**src/rtl/ifdef_cond_stack.sv**
```systemverilog
// Conditional-compilation sequencer: tags preprocessor tokens live/dead using a macro table
// and an ifdef nesting stack, with a one-deep registered output stage.
module ifdef_cond_stack #(
    parameter int unsigned DEPTH = 8,
    parameter int unsigned SYM_W = 4,
    localparam int unsigned DW   = $clog2(DEPTH + 1),
    localparam int unsigned NSYM = 2 ** SYM_W
) (
    input  logic             clk,
    input  logic             rst,
    input  logic             in_valid,
    output logic             in_ready,
    input  logic [2:0]       in_op,
    input  logic [SYM_W-1:0] in_sym,
    input  logic             in_last,
    output logic             out_valid,
    input  logic             out_ready,
    output logic [2:0]       out_op,
    output logic [SYM_W-1:0] out_sym,
    output logic             out_active,
    output logic [DW-1:0]    depth,
    output logic [NSYM-1:0]  def_mask,
    output logic             err,
    output logic [1:0]       err_code
);

    localparam logic [2:0] OpLine   = 3'd0;
    localparam logic [2:0] OpDefine = 3'd1;
    localparam logic [2:0] OpUndef  = 3'd2;
    localparam logic [2:0] OpIfdef  = 3'd3;
    localparam logic [2:0] OpIfndef = 3'd4;
    localparam logic [2:0] OpElsif  = 3'd5;
    localparam logic [2:0] OpElse   = 3'd6;
    localparam logic [2:0] OpEndif  = 3'd7;

    localparam logic [1:0] ErrNone     = 2'd0;
    localparam logic [1:0] ErrOverflow = 2'd1;
    localparam logic [1:0] ErrOrphan   = 2'd2;
    localparam logic [1:0] ErrUnterm   = 2'd3;

    logic [DEPTH-1:0] stk_par_q, stk_taken_q, stk_cur_q, stk_else_q;
    logic [DEPTH-1:0] stk_par_d, stk_taken_d, stk_cur_d, stk_else_d;
    logic [DW-1:0]    depth_d, top;
    logic [NSYM-1:0]  def_mask_d;
    logic             live, top_par, top_taken, top_else, hit, branch, act, drop, accept;
    logic [1:0]       code;

    assign in_ready = !out_valid || out_ready;
    assign accept   = in_valid && in_ready;

    always_comb begin
        top       = depth - DW'(1);
        live      = 1'b1;
        top_par   = 1'b0;
        top_taken = 1'b0;
        top_else  = 1'b0;
        for (int i = 0; i < int'(DEPTH); i++) begin
            if (depth != '0 && DW'(i) == top) begin
                live      = stk_cur_q[i];
                top_par   = stk_par_q[i];
                top_taken = stk_taken_q[i];
                top_else  = stk_else_q[i];
            end
        end
        hit         = def_mask[in_sym];
        stk_par_d   = stk_par_q;
        stk_taken_d = stk_taken_q;
        stk_cur_d   = stk_cur_q;
        stk_else_d  = stk_else_q;
        depth_d     = depth;
        def_mask_d  = def_mask;
        drop        = 1'b0;
        code        = ErrNone;
        branch      = 1'b0;
        act         = live;

        case (in_op)
            OpDefine: if (live) def_mask_d[in_sym] = 1'b1;
            OpUndef:  if (live) def_mask_d[in_sym] = 1'b0;
            OpIfdef, OpIfndef: begin
                if (depth == DW'(DEPTH)) begin
                    drop = 1'b1;
                    code = ErrOverflow;
                end else begin
                    branch = live && (hit ^ (in_op == OpIfndef));
                    for (int i = 0; i < int'(DEPTH); i++) begin
                        if (DW'(i) == depth) begin
                            stk_par_d[i]   = live;
                            stk_cur_d[i]   = branch;
                            stk_taken_d[i] = branch;
                            stk_else_d[i]  = 1'b0;
                        end
                    end
                    depth_d = depth + DW'(1);
                    act     = branch;
                end
            end
            OpElsif, OpElse: begin
                if (depth == '0 || top_else) begin
                    drop = 1'b1;
                    code = ErrOrphan;
                end else begin
                    branch = top_par && !top_taken && (in_op == OpElse || hit);
                    for (int i = 0; i < int'(DEPTH); i++) begin
                        if (DW'(i) == top) begin
                            stk_cur_d[i]   = branch;
                            stk_taken_d[i] = top_taken || branch || (in_op == OpElse);
                            stk_else_d[i]  = (in_op == OpElse);
                        end
                    end
                    act = branch;
                end
            end
            OpEndif: begin
                if (depth == '0) begin
                    drop = 1'b1;
                    code = ErrOrphan;
                end else begin
                    depth_d = top;
                    act     = top_par;
                end
            end
            default: ;
        endcase

        // End of stream closes every open block; the macro table survives.
        if (in_last) begin
            if (depth_d != '0 && code == ErrNone) code = ErrUnterm;
            depth_d     = '0;
            stk_par_d   = '0;
            stk_taken_d = '0;
            stk_cur_d   = '0;
            stk_else_d  = '0;
        end
    end

    always_ff @(posedge clk) begin
        if (rst) begin
            out_valid   <= 1'b0;
            out_op      <= 3'd0;
            out_sym     <= '0;
            out_active  <= 1'b0;
            depth       <= '0;
            def_mask    <= '0;
            err         <= 1'b0;
            err_code    <= ErrNone;
            stk_par_q   <= '0;
            stk_taken_q <= '0;
            stk_cur_q   <= '0;
            stk_else_q  <= '0;
        end else if (accept) begin
            out_valid  <= !drop;
            out_op     <= in_op;
            out_sym    <= in_sym;
            out_active <= act;
            if (!drop) begin
                def_mask    <= def_mask_d;
                stk_par_q   <= stk_par_d;
                stk_taken_q <= stk_taken_d;
                stk_cur_q   <= stk_cur_d;
                stk_else_q  <= stk_else_d;
            end
            depth <= drop ? (in_last ? '0 : depth) : depth_d;
            if (in_last) begin
                stk_par_q   <= '0;
                stk_taken_q <= '0;
                stk_cur_q   <= '0;
                stk_else_q  <= '0;
            end
            if (code != ErrNone) begin
                err <= 1'b1;
                if (!err) err_code <= code;
            end
        end else if (out_ready) begin
            out_valid <= 1'b0;
        end
    end

endmodule

```
**config.mk**
```make
export PLATFORM = asap7
export DESIGN_NAME = ifdef_cond_stack
export DESIGN_NICKNAME = d
export VERILOG_FILES = /design/src/rtl/ifdef_cond_stack.sv
export SDC_FILE = /design/constraint.sdc
export NUM_CORES = 1
export LEC_CHECK = 0
export ABC_AREA = 0
export BUFFER_PORTS_ARGS = -buffer_cell BUFx2_ASAP7_75t_R
export CORE_ASPECT_RATIO = 0.9
export CORE_MARGIN = 1
export CORE_UTILIZATION = 32
export CORNER = WC
export CTS_BUF_LIST = BUFx8_ASAP7_75t_R
export DETAILED_ROUTE_END_ITERATION = 7
export PLACE_DENSITY_LB_ADDON = 0.3
export SLEW_MARGIN = 20
export SYNTH_ARGS = -nofsm -noshare
export SYNTH_HDL_FRONTEND = slang
export SYNTH_SLANG_ARGS = --single-unit
```
**constraint.sdc**
```tcl
# times in ps, capacitances in fF
create_clock -name clk -period 550 [get_ports clk]
set_clock_uncertainty 15 [all_clocks]
set_input_delay 82.5 -clock clk [delete_from_list [all_inputs] [get_ports clk]]
set_output_delay 82.5 -clock clk [all_outputs]
set_load 0.5 [all_outputs]
```
==> metrics.md, run 1 <==
| Metric | Value |
|---|---|
| Routed wire length | approximately 1.6 mm |
| CTS buffer count | 9 |
| Peak VDD IR | 0.00115 V |
| CP Launch Type | flip-flop |
| Tot GR Track Use | 0.0702 |
| Max Cap Viol | 0 |
| Commonest cells after routing, fill and taps aside | BUFx2 (90), NAND2x1 (71), DFFHQNx1 (63) |
| Layout cell share with drive strength beyond 1 | 0.432 |
| Syn Nets | roughly 560 |
| Final worst slack | just under 10 ps |
| Fin cells | between 700 and 800 |
| Cell count after placement | ~690 |
| Gpl congestion | roughly 0.6 |
| Measured slew at the worst slew-check pin | roughly 160 ps |
| Clock share of power | 0.346 |
| Largest cells by area after synthesis | DFFHQNx1 (28%), NAND2x1 (9.3%), OA211x2 (7.3%), AO21x1 (5.0%), AND2x2 (3.9%) |
| CP endpoint kind | flip-flop |
| Crit path DAT | roughly 590 ps |
| Total grt overflow | 0 |
| Vias in the first global route | between 4000 and 5000 |
| CTS tree | done |
| Unrepaired setup endpoints after global routing | yes |
| WL/cell | 2.25 um |
| Area grow syn2layout | 10.2% |
| CP max FO | 10 |
| Cells after Synth | 546 |
| Die X | between 15 and 20 um |
| Place WS | -17.8 ps |
| Flops & latches, synth | 64 |
| Worst hold path type | in -> reg |
| Clock Root Buffer | BUFx8 |
| Starting Density | 0.325 |
| Switch share | 0.276 |
| Unique masters post-synth | 47 |
| Netlist Area Pre-Place | around 67 um2 |
| Design Area, Final | between 70 and 80 um2 |
| Commonest non-fill, non-tap cell in the layout | BUFx2 |
| Tot Pwr | roughly 0.00027 W |
| Status | finished clean |
| Die Y | ~16 um |
| H-tree Lvls | 3 |
| Yosys warning total | 1 |
| Slew margin rel. | 0.490 |
| Placed inst area | slightly above 70 um2 |
| Core ar. | 205 um2 |
| CTS Sinks | between 60 and 70 |
| Die area | approximately 270 um2 |
| Pwr Density | approximately 3700 nW/um2 |
| Core Util, Final | 0.359 |
| Mapped Avg Cell Area | ~0.12 um2 |
| HPWL Detailed | between 1 and 1.5 mm |
| Final setup violating endpoints | 0 |
| Sw Pwr | ~0.000076 W |
| First-pass GRT wire length | approximately 2.4 mm |
| DRT iter0 DRCs | 109 |
| Logic pwr share | 0.218 |
| Final hold violation count | 0 |
| Port bufs | between 40 and 50 |
| Antenna viol nets, final | 0 |
| # diodes | 0 |
| Fin crit share | 0.982 |
| Net count, final | between 600 and 700 |
| Via density | around 7.3 |
| Final-report max-slew violation count | 0 |
| Hold-fix buffers at CTS | 0 |
| CP required | approximately 600 ps |
| Top Ports | 45 |
| Drt first pass iters | 4 |
| DRC errors left | 0 |
| Pint | about 0.0002 W |
| Top cell type's share of synthesized area | 0.280 |
| Reg power frac | 0.437 |
| Fmax | 1.85 GHz |
| Synth area leader | DFFHQNx1 |
| Sequential cell area fraction in the yosys report | 0.280 |
| Vias | 5157 |
| Clock latency on the worst-skew pair | about 76 ps |
| CTS max path bufs | 2 |
| Pleak | roughly 940 nW |
| Row count | 50 |
| Largest net degree at the start of global routing | 23 |
| Crit path time final | 540 ps |
| Clock transition at path regs | between 20 and 25 ps |
| CP Class | reg -> reg |
[worst paths after layout]
path | start | to | slack, ps | depth (start not counted)
max | depth[0] | stk_else_q[7] | 10 | 9
min | rst | stk_par_q[7] | 29 | 2
max reg2reg | depth[0] | stk_else_q[7] | 10 | 9
min reg2reg | err_code[0] | err_code[0] | 72 | 1
[synth_stat cells, drive strengths merged]
library cell and number:
OA211 42, OR4 9, BUF 58, OR5 1, DFFHQN 64, NOR2 6, NAND3 2, AOI221 4
AND3 28, AND4 7, OR2 7, OA221 1, OAI21 10, AO222 1, AND5 1, AO21 47
AOI21 7, INV 62, AO32 4, XOR2 1, AO31 9, NAND2 75, AOI211 3, OAI22 4
OR3 26, AO22 1, OA22 8, AND2 33, AO221 2, OA21 14, NOR3 9
[worst max-delay path, stage by stage (launching register included)]
cell and delay (ps):
DFFHQNx1 111, BUFx6f 51, BUFx3 38, OR4x1 68, NAND2x1 39, OA21x2 45
OA211x2 40, AO21x2 49, NAND2x1 18, OA211x2 58
[state kept, by name, indices dropped and copies added, names as in the netlist]
signal       flops
err_code         2
out_op           3
depth            4
stk_else_q       8
out_sym          4
stk_taken_q      8
out_active       1
err              1
stk_cur_q        8
def_mask        16
stk_par_q        8
out_valid        1
[stage by stage]
step	hold WS, ps	setup TNS, ps
2_1_floorplan	67.3	0
5_1_grt	27.8	-2.89
3_3_place_gp	71.6	-147
6_report	29.0	0
4_1_cts	26.8	0
3_5_place_dp	72.6	-176
[timing repair]
| action | in CTS | in global routing |
|---|---|---|
| resized for setup | 2 | 5 |
| setup buffers | 1 | 4 |
| setup endpoints to repair | 15 | 29 |
| cloned | 0 | 1 |
| pin swaps | 0 | 1 |
[power groups by stage]
stage	logic (W)	clock network, W	registers, W
after floorplan	0.0000529	0	0.000123
after global placement	0.0000586	0	0.000124
after detailed placement	0.0000589	0	0.000124
after CTS	0.0000592	0.0000964	0.000120
after global routing	0.0000628	0.000100	0.000120
final	0.0000599	0.0000950	0.000120
[metal layers]
layer,GRT usage,vias up,wire length (um)
M7,0,-,0
M6,0,0,0
M5,0.0174,0,41
M4,0.0178,43,138
M3,0.132,329,744
M2,0.174,2799,665
M1,-,1986,-
[cell families after synthesis]
kind of cell / after synthesis / share of synthesized area
buffers and inverters: 120 / 0.138
and+or+nand+nor: 204 / 0.295
AOI/OAI and AO/OA: 157 / 0.286
xor gates and xnor gates: 1 / 0.00241
DFF: 64 / 0.280
[layout make-up]
class                   instances  area (um2)
clock buffers                  11        1.92
fillers                       992         131
multi-input cells             363        39.0
well taps                     100        2.92
repair buffers                102        7.84
inverters                      62        2.87
flip-flops and latches         64        18.7
clock inverters                 4       0.248
Power figures use the tool's default switching activity.
==> inputs of run 2 (changes only) <==
--- a/config.mk
+++ b/config.mk
@@ -5,7 +5,7 @@
 export SDC_FILE = /design/constraint.sdc
 export NUM_CORES = 1
 export LEC_CHECK = 0
-export ABC_AREA = 0
+export ABC_AREA = 1
 export BUFFER_PORTS_ARGS = -buffer_cell BUFx2_ASAP7_75t_R
 export CORE_ASPECT_RATIO = 0.9
 export CORE_MARGIN = 1
==> metrics.md, run 2 <==
| Metric | Value |
|---|---|
| Status | finished clean |
| # fillers | 1108 (+12%) |
| Fmax | 1.85 GHz (about the same) |
| Via density | 6.78 (-7.2%) |
| Largest cells by area after synthesis | DFFHQNx1 (25%), AOI21x1 (12%), NAND2x1 (8.9%), NOR2x1 (8.3%), OAI21x1 (8.3%) |
| Starting Density | 0.329 (+0.00307) |
| Slew margin rel. | 0.301 (-0.189) |
| Crit path DAT | 582 ps (-13 ps) |
| Top-count cell post-synth | INVx1 |
| Commonest non-fill, non-tap cell in the layout | INVx1 |
| Row count | 52 (+4.0%) |
| Vias | 5478 (+6.2%) |
| H-tree Lvls | 3 (unchanged) |
| Final setup violating endpoints | 0 (unchanged) |
| Layout cell share with drive strength beyond 1 | 0.253 (-0.180) |
| Cells after Synth | 631 (+16%) |
| DRT M2 WL | 701 um (+5.4%) |
| Largest net degree at the start of global routing | 34 (+48%) |
| Measured slew at the worst slew-check pin | 224 ps (+60.6 ps) |
| Cells on worst reg2reg path | 13 (+4) |
| Worst hold path type | in -> reg |
| Core Util, Final | 0.376 (+0.0175) |
| CP cell instances | BUFx3 -> INVx6 -> NOR2x2 -> BUFx3 -> NAND3x1 -> NAND2x1 -> NOR2x1 -> NAND2x1 -> AOI21x1 -> NAND3x1 -> AOI21x1 -> OAI21x1 -> NOR2x2 |
| Pleak | 1010 nW (+7.7%) |
| Slowest stage delay, CP | 87 ps (-24 ps) |
| CP required | 592 ps (-13 ps) |
| Setup TNS | 0 ps (unchanged) |
| Hold-fix buffers at CTS | 0 (unchanged) |
| Tot GR Track Use | 0.0726 (+0.00243) |
| Bufs and invs on worst path | 3 (+1) |
| Hold Crit Depth | 2 (unchanged) |
| Die X | 18.0 um (+4.4%) |
| Synth top cells by count | INVx1 (94), AOI21x1 (76), NAND2x1 (75), NOR2x1 (70), DFFHQNx1 (64) |
| Ys flop type | DFFHQNx1 |
| Final-report max-slew violation count | 0 (unchanged) |
| CTS max path bufs | 2 (unchanged) |
| Clock Root Buffer | BUFx8 |
| CTS buffer count | 9 (unchanged) |
| Netlist Area Pre-Place | 73.5 um2 (+10%) |
| First-pass GRT wire length | 2.66 mm (+10%) |
| CP endpoint kind | flip-flop |
| Top cell type's share of synthesized area | 0.254 (-0.0259) |
| WL M4 | 135 um (-2.2%) |
| Die area | 294 um2 (+8.9%) |
| Routed wire length | 1.75 mm (+10%) |
| Antenna viol nets, final | 0 (unchanged) |
| WL/cell | 2.17 um (-3.7%) |
| Synth area leader | DFFHQNx1 |
| Unique masters post-synth | 31 (-34%) |
| CP Launch Type | flip-flop |
| Core ar. | 224 um2 (+9.2%) |
| CP max FO | 8 (-2) |
| Max reg flops | 16 (unchanged) |
| Net count, final | 711 (+16%) |
| Gpl congestion | 0.614 (-0.15%) |
| Mapped Avg Cell Area | 0.116 um2 (-4.6%) |
| CTS tree | done |
| Drt first pass iters | 3 (-1) |
| Flops & latches, synth | 64 (unchanged) |
| Peak VDD IR | 0.00150 V (+31%) |
| Cell family with most CP delay | simple AND/OR/NAND/NOR gates |
| Total grt overflow | 0 (unchanged) |
| # diodes | 0 (unchanged) |
| Largest Register | def_mask |
| CP Depth | 13 (+4) |
| Die Y | 16.4 um (+4.3%) |
| Clock transition at path regs | 23 ps (+3 ps) |
| Port bufs | 44 (unchanged) |
| Vias in the first global route | 5092 (+14%) |
| Syn Nets | 643 (+15%) |
| DRT iter0 DRCs | 58 (-47%) |
| Slowest stage cell on the critical path | DFFHQNx1 |
| Pwr Density | 3550 nW/um2 (-5.0%) |
| FFs w/ async S/R, synth | 0 (unchanged) |
| Unrepaired setup endpoints after global routing | yes |
| Top Ports | 45 (unchanged) |
| Final hold violation count | 0 (unchanged) |
| Yosys warning total | 1 (unchanged) |
| Commonest cells after routing, fill and taps aside | INVx1 (93), AOI21x1 (76), NAND2x1 (73) |
| CTS Sinks | 64 (unchanged) |
| Sequential cell area fraction in the yosys report | 0.254 (-0.0259) |
| Max Cap Viol | 0 (unchanged) |
| WL M3 | 883 um (+19%) |
| Area grow syn2layout | 14.5% |
| Fin crit share | 0.982 (about the same) |
| CP Class | reg -> reg |
| HPWL Detailed | 1.37 mm (+12%) |
| Crit path time final | 540 ps (-0.276 ps) |
| Clock latency on the worst-skew pair | 79 ps (+3 ps) |
| DRC errors left | 0 (unchanged) |
-- run 2: cell types whose count changed after synthesis, moves of 9 or more --
cell     before  now
AOI21x1       7   76
NOR2x1        5   70
OA211x2      42    0
OAI21x1      10   52
INVx1        56   94
AO21x1       38    9
NAND3x1       2   29
AND3x1       28    6
AND2x2       30   16
NOR2x2        1   13
AO31x2        9    0
BUFx3        11    2
-- run 2: final timing paths --
kind | start | to | slack [ps]
worst min-delay path | in_op[2] | out_op[2] | 34
worst max-delay path | depth[3] | stk_taken_q[7] | 10
worst max register to register | depth[3] | stk_taken_q[7] | 10
worst min register to register | err_code[1] | err_code[1] | 65
-- run 2: what timing repair did --
item / in CTS / in global routing
pin swaps: 0 / 7
endpoints found under the setup margin: 24 / 29
resized for setup: 1 / 7
setup buffers: 0 / 9
cloned: 0 / 2
-- run 2: kinds of logic (layout without fill, tap and decap cells) --
| kind of cell | after synthesis | count (layout) | synth area share |
|---|---|---|---|
| AND/OR/NAND/NOR | 264 | 266 | 0.377 |
| AO/OA/AOI/OAI | 172 | 172 | 0.269 |
| buffers and inverters | 131 | 202 | 0.100 |
| flip-flops | 64 | 64 | 0.254 |
-- run 2: area by class of cell --
| cell class | instances | area (um2) | area share |
|---|---|---|---|
| multi-input cells | 438 | 48.2 | 0.572 |
| inverters | 104 | 4.87 | 0.0579 |
| repair buffers | 82 | 7.01 | 0.0833 |
| flip-flops and latches | 64 | 18.7 | 0.222 |
| well taps | 104 | 3.03 | 0.0360 |
| clock buffers | 12 | 2.10 | 0.0249 |
| clock inverters | 4 | 0.321 | 0.00381 |
-- run 2: per-layer routing --
layer  share of wire  global-route usage  vias to the layer above
M2              0.40               0.165                     2997
M6                 0                   0                        0
M7                 0                   0                        -
M3              0.50               0.149                      275
M5             0.017              0.0144                        0
M4             0.077              0.0240                       36
M1                 -                   -                     2170
-- run 2: per-stage QoR --
stage | std cells | total power [W] | area, um2 | worst slack, ps | hold slack [ps]
detailed placement | 781 | 0.000196 | 79.9 | -16.8 | 65.7
floorplan | 631 | 0.000184 | 73.5 | 36.6 | 60.6
CTS | 797 | 0.000299 | 82.5 | 6.43 | 32.3
global route | 808 | 0.000308 | 84.2 | -6.74 | 30.7
finish | 808 | 0.000299 | 84.2 | 10.1 | 34.2
global placement | 781 | 0.000196 | 79.9 | -18.5 | 64.1
-- run 2: report_power, final --
group          internal, W  switching (W)
clock network    0.0000601      0.0000440
logic            0.0000259      0.0000466
registers         0.000118     0.00000358
==> inputs of run 3 (changes only) <==
--- a/config.mk
+++ b/config.mk
@@ -9,7 +9,7 @@
 export BUFFER_PORTS_ARGS = -buffer_cell BUFx2_ASAP7_75t_R
 export CORE_ASPECT_RATIO = 0.9
 export CORE_MARGIN = 1
-export CORE_UTILIZATION = 32
+export CORE_UTILIZATION = 62
 export CORNER = WC
 export CTS_BUF_LIST = BUFx8_ASAP7_75t_R
 export DETAILED_ROUTE_END_ITERATION = 7
==> metrics.md, run 3 (synthesized netlist as in run 2, its figures left out) <==
| Metric | Value |
|---|---|
| Vias in the first global route | 5066 (-0.51%) |
| DRT iter0 DRCs | 136 (+130%) |
| CP endpoint kind | flip-flop |
| Via density | 7.34 (+8.2%) |
| Status | finished, violations left |
| Top Ports | 45 (unchanged) |
| Row count | 37 (-29%) |
| Clock Root Buffer | BUFx8 |
| Worst hold path type | in -> reg |
| Place WS | -39.5 ps (-22.7 ps) |
| Final hold violation count | 0 (unchanged) |
| Min Hold Slack | 35.9 ps (+1.61 ps) |
| Commonest non-fill, non-tap cell in the layout | INVx1 |
| Max Cap Viol | 0 (unchanged) |
| Die area | 166 um2 (-44%) |
| Reg2Reg Setup Slack | -9 ps (-19 ps) |
| CP Class | reg -> reg |
| H-tree Lvls | 3 (unchanged) |
| # fillers | 533 (-52%) |
| Routed wire length | 1.65 mm (-6.1%) |
| Crit path DAT | 599 ps (+17 ps) |
| Pwr Density | 3430 nW/um2 (-3.4%) |
| Crit path time final | 559 ps (+18.7 ps) |
| Hold Crit Start | in_op[2] |
| Slowest stage cell on the critical path | DFFHQNx2 |
| Vias | 5802 (+5.9%) |
| Placed inst area | 78.4 um2 (-1.9%) |
| Area grow syn2layout | 16.1% |
| Peak VDD IR | 0.00172 V (+14%) |
| Hold Crit Depth | 2 (unchanged) |
| Port bufs | 44 (unchanged) |
| CTS buffer count | 9 (unchanged) |
| Design Area, Final | 85.3 um2 (+1.4%) |
| Cells on worst reg2reg path | 13 (unchanged) |
| Slowest stage delay, CP | 114 ps (+28 ps) |
| CTS tree | done |
| Pleak | 1040 nW (+2.9%) |
| Net count, final | 727 (+2.3%) |
| Largest Register | def_mask |
| WL/cell | 2.08 um (-4.0%) |
| Clock transition at path regs | 21 ps (-2 ps) |
| Reg2reg start | depth[1] |
| Final-report max-slew violation count | 0 (unchanged) |
| Layout cell share with drive strength beyond 1 | 0.278 (+0.0247) |
| CTS Sinks | 64 (unchanged) |
| Hold Path Sink | out_op[2] |
| Hold-fix buffers at CTS | 0 (unchanged) |
| First-pass GRT wire length | 2.51 mm (-5.6%) |
| Tot GR Track Use | 0.120 (+0.0470) |
| Final setup violating endpoints | 8 (+8) |
| CP max FO | 8 (unchanged) |
| Die Y | 12.3 um (-25%) |
| CP required | 590 ps (-2 ps) |
| Fmax | 1.79 GHz (-3.3%) |
| Commonest cells after routing, fill and taps aside | INVx1 (93), AOI21x1 (76), BUFx2 (76) |
| Total grt overflow | 0 (unchanged) |
| Largest net degree at the start of global routing | 34 (unchanged) |
| Gpl congestion | 0.621 (+1.1%) |
| DRC errors left | 0 (unchanged) |
| Unrepaired setup endpoints after global routing | yes |
| Fin crit share | 1.02 (+0.0339) |
| CTS max path bufs | 2 (unchanged) |
| Die X | 13.5 um (-25%) |
| # diodes | 0 (unchanged) |
| RR Endpoint | stk_taken_q[7] |
| Measured slew at the worst slew-check pin | 217 ps (-6.48 ps) |
| CP cell instances | INVx5 -> NAND2x2 -> NOR3x1 -> NOR2x1 -> NAND2x1 -> NOR2x1 -> NAND2x2 -> BUFx6f -> AOI21x1 -> INVx1 -> AOI21x1 -> OAI21x1 -> NOR2x2 |
| Starting Density | 0.643 (+0.314) |
| Antenna viol nets, final | 0 (unchanged) |
| Final worst slack | -8.55 ps (-18.7 ps) |
| Clock latency on the worst-skew pair | 76 ps (-4 ps) |
| Core Util, Final | 0.746 (+0.370) |
| Max reg flops | 16 (unchanged) |
| Failing checks | negative setup slack |
| Core ar. | 114 um2 (-49%) |
| CP Launch Type | flip-flop |
| Slew margin rel. | 0.321 (+0.0202) |
| Drt first pass iters | 4 (+1) |
| HPWL Detailed | 1.22 mm (-11%) |
-- run 3: critical path, delay by kind of cell, from the launching register on --
family	cells	cell delay (ps)
buffers and inverters	3	94
DFF	1	114
AOI/OAI and AO/OA	3	95
and+or+nand+nor	7	214
-- run 3: stage by stage --
step	instances	power (W)	TNS (ps)
3_3_place_gp	746	0.000194	-455
6_report	791	0.000293	-40.2
4_1_cts	766	0.000285	0
2_1_floorplan	631	0.000184	0
5_1_grt	791	0.000300	-379
3_5_place_dp	746	0.000195	-872
-- run 3: timing repair --
item | 4_1_cts | 5_1_grt
endpoints found under the setup margin | 34 | 43
resized for setup | 2 | 16
pin swaps | 4 | 31
cloned | 0 | 1
setup buffers | 7 | 24
-- run 3: area by class of cell --
class                   count  area (um2)  area share
repair buffers             99        8.54       0.100
clock inverters             2       0.102     0.00120
flip-flops and latches     64        18.7       0.219
multi-input cells         437        49.0       0.575
well taps                  74        2.16      0.0253
clock buffers              11        1.92      0.0226
inverters                 104        4.88      0.0573
-- run 3: power by group --
| part | switching, W | internal, W | total, W | leakage (nW) |
|---|---|---|---|---|
| registers | 0.00000350 | 0.000118 | 0.000122 | 170 |
| logic | 0.0000495 | 0.0000290 | 0.0000794 | 837 |
| clock network | 0.0000383 | 0.0000534 | 0.0000918 | 37.4 |
-- run 3: worst max-delay path by stage --
| stage | to | from | cells past startpoint |
|---|---|---|---|
| 6_report | stk_taken_q[7] | depth[1] | 13 |
| 5_1_grt | stk_else_q[7] | depth[1] | 13 |
| 4_1_cts | stk_cur_q[1] | depth[2] | 12 |
| 3_5_place_dp | stk_taken_q[3] | depth[1] | 11 |
| 3_3_place_gp | stk_taken_q[3] | depth[1] | 11 |
| 2_1_floorplan | stk_taken_q[7] | depth[2] | 12 |
-- run 3: per-layer routing --
| metal | global-route usage | routed length [um] |
|---|---|---|
| M2 | 0.290 | 595 |
| M3 | 0.219 | 742 |
| M4 | 0.0546 | 263 |
| M5 | 0.0251 | 46 |
| M6 | 0 | 0 |
| M7 | 0 | 0 |
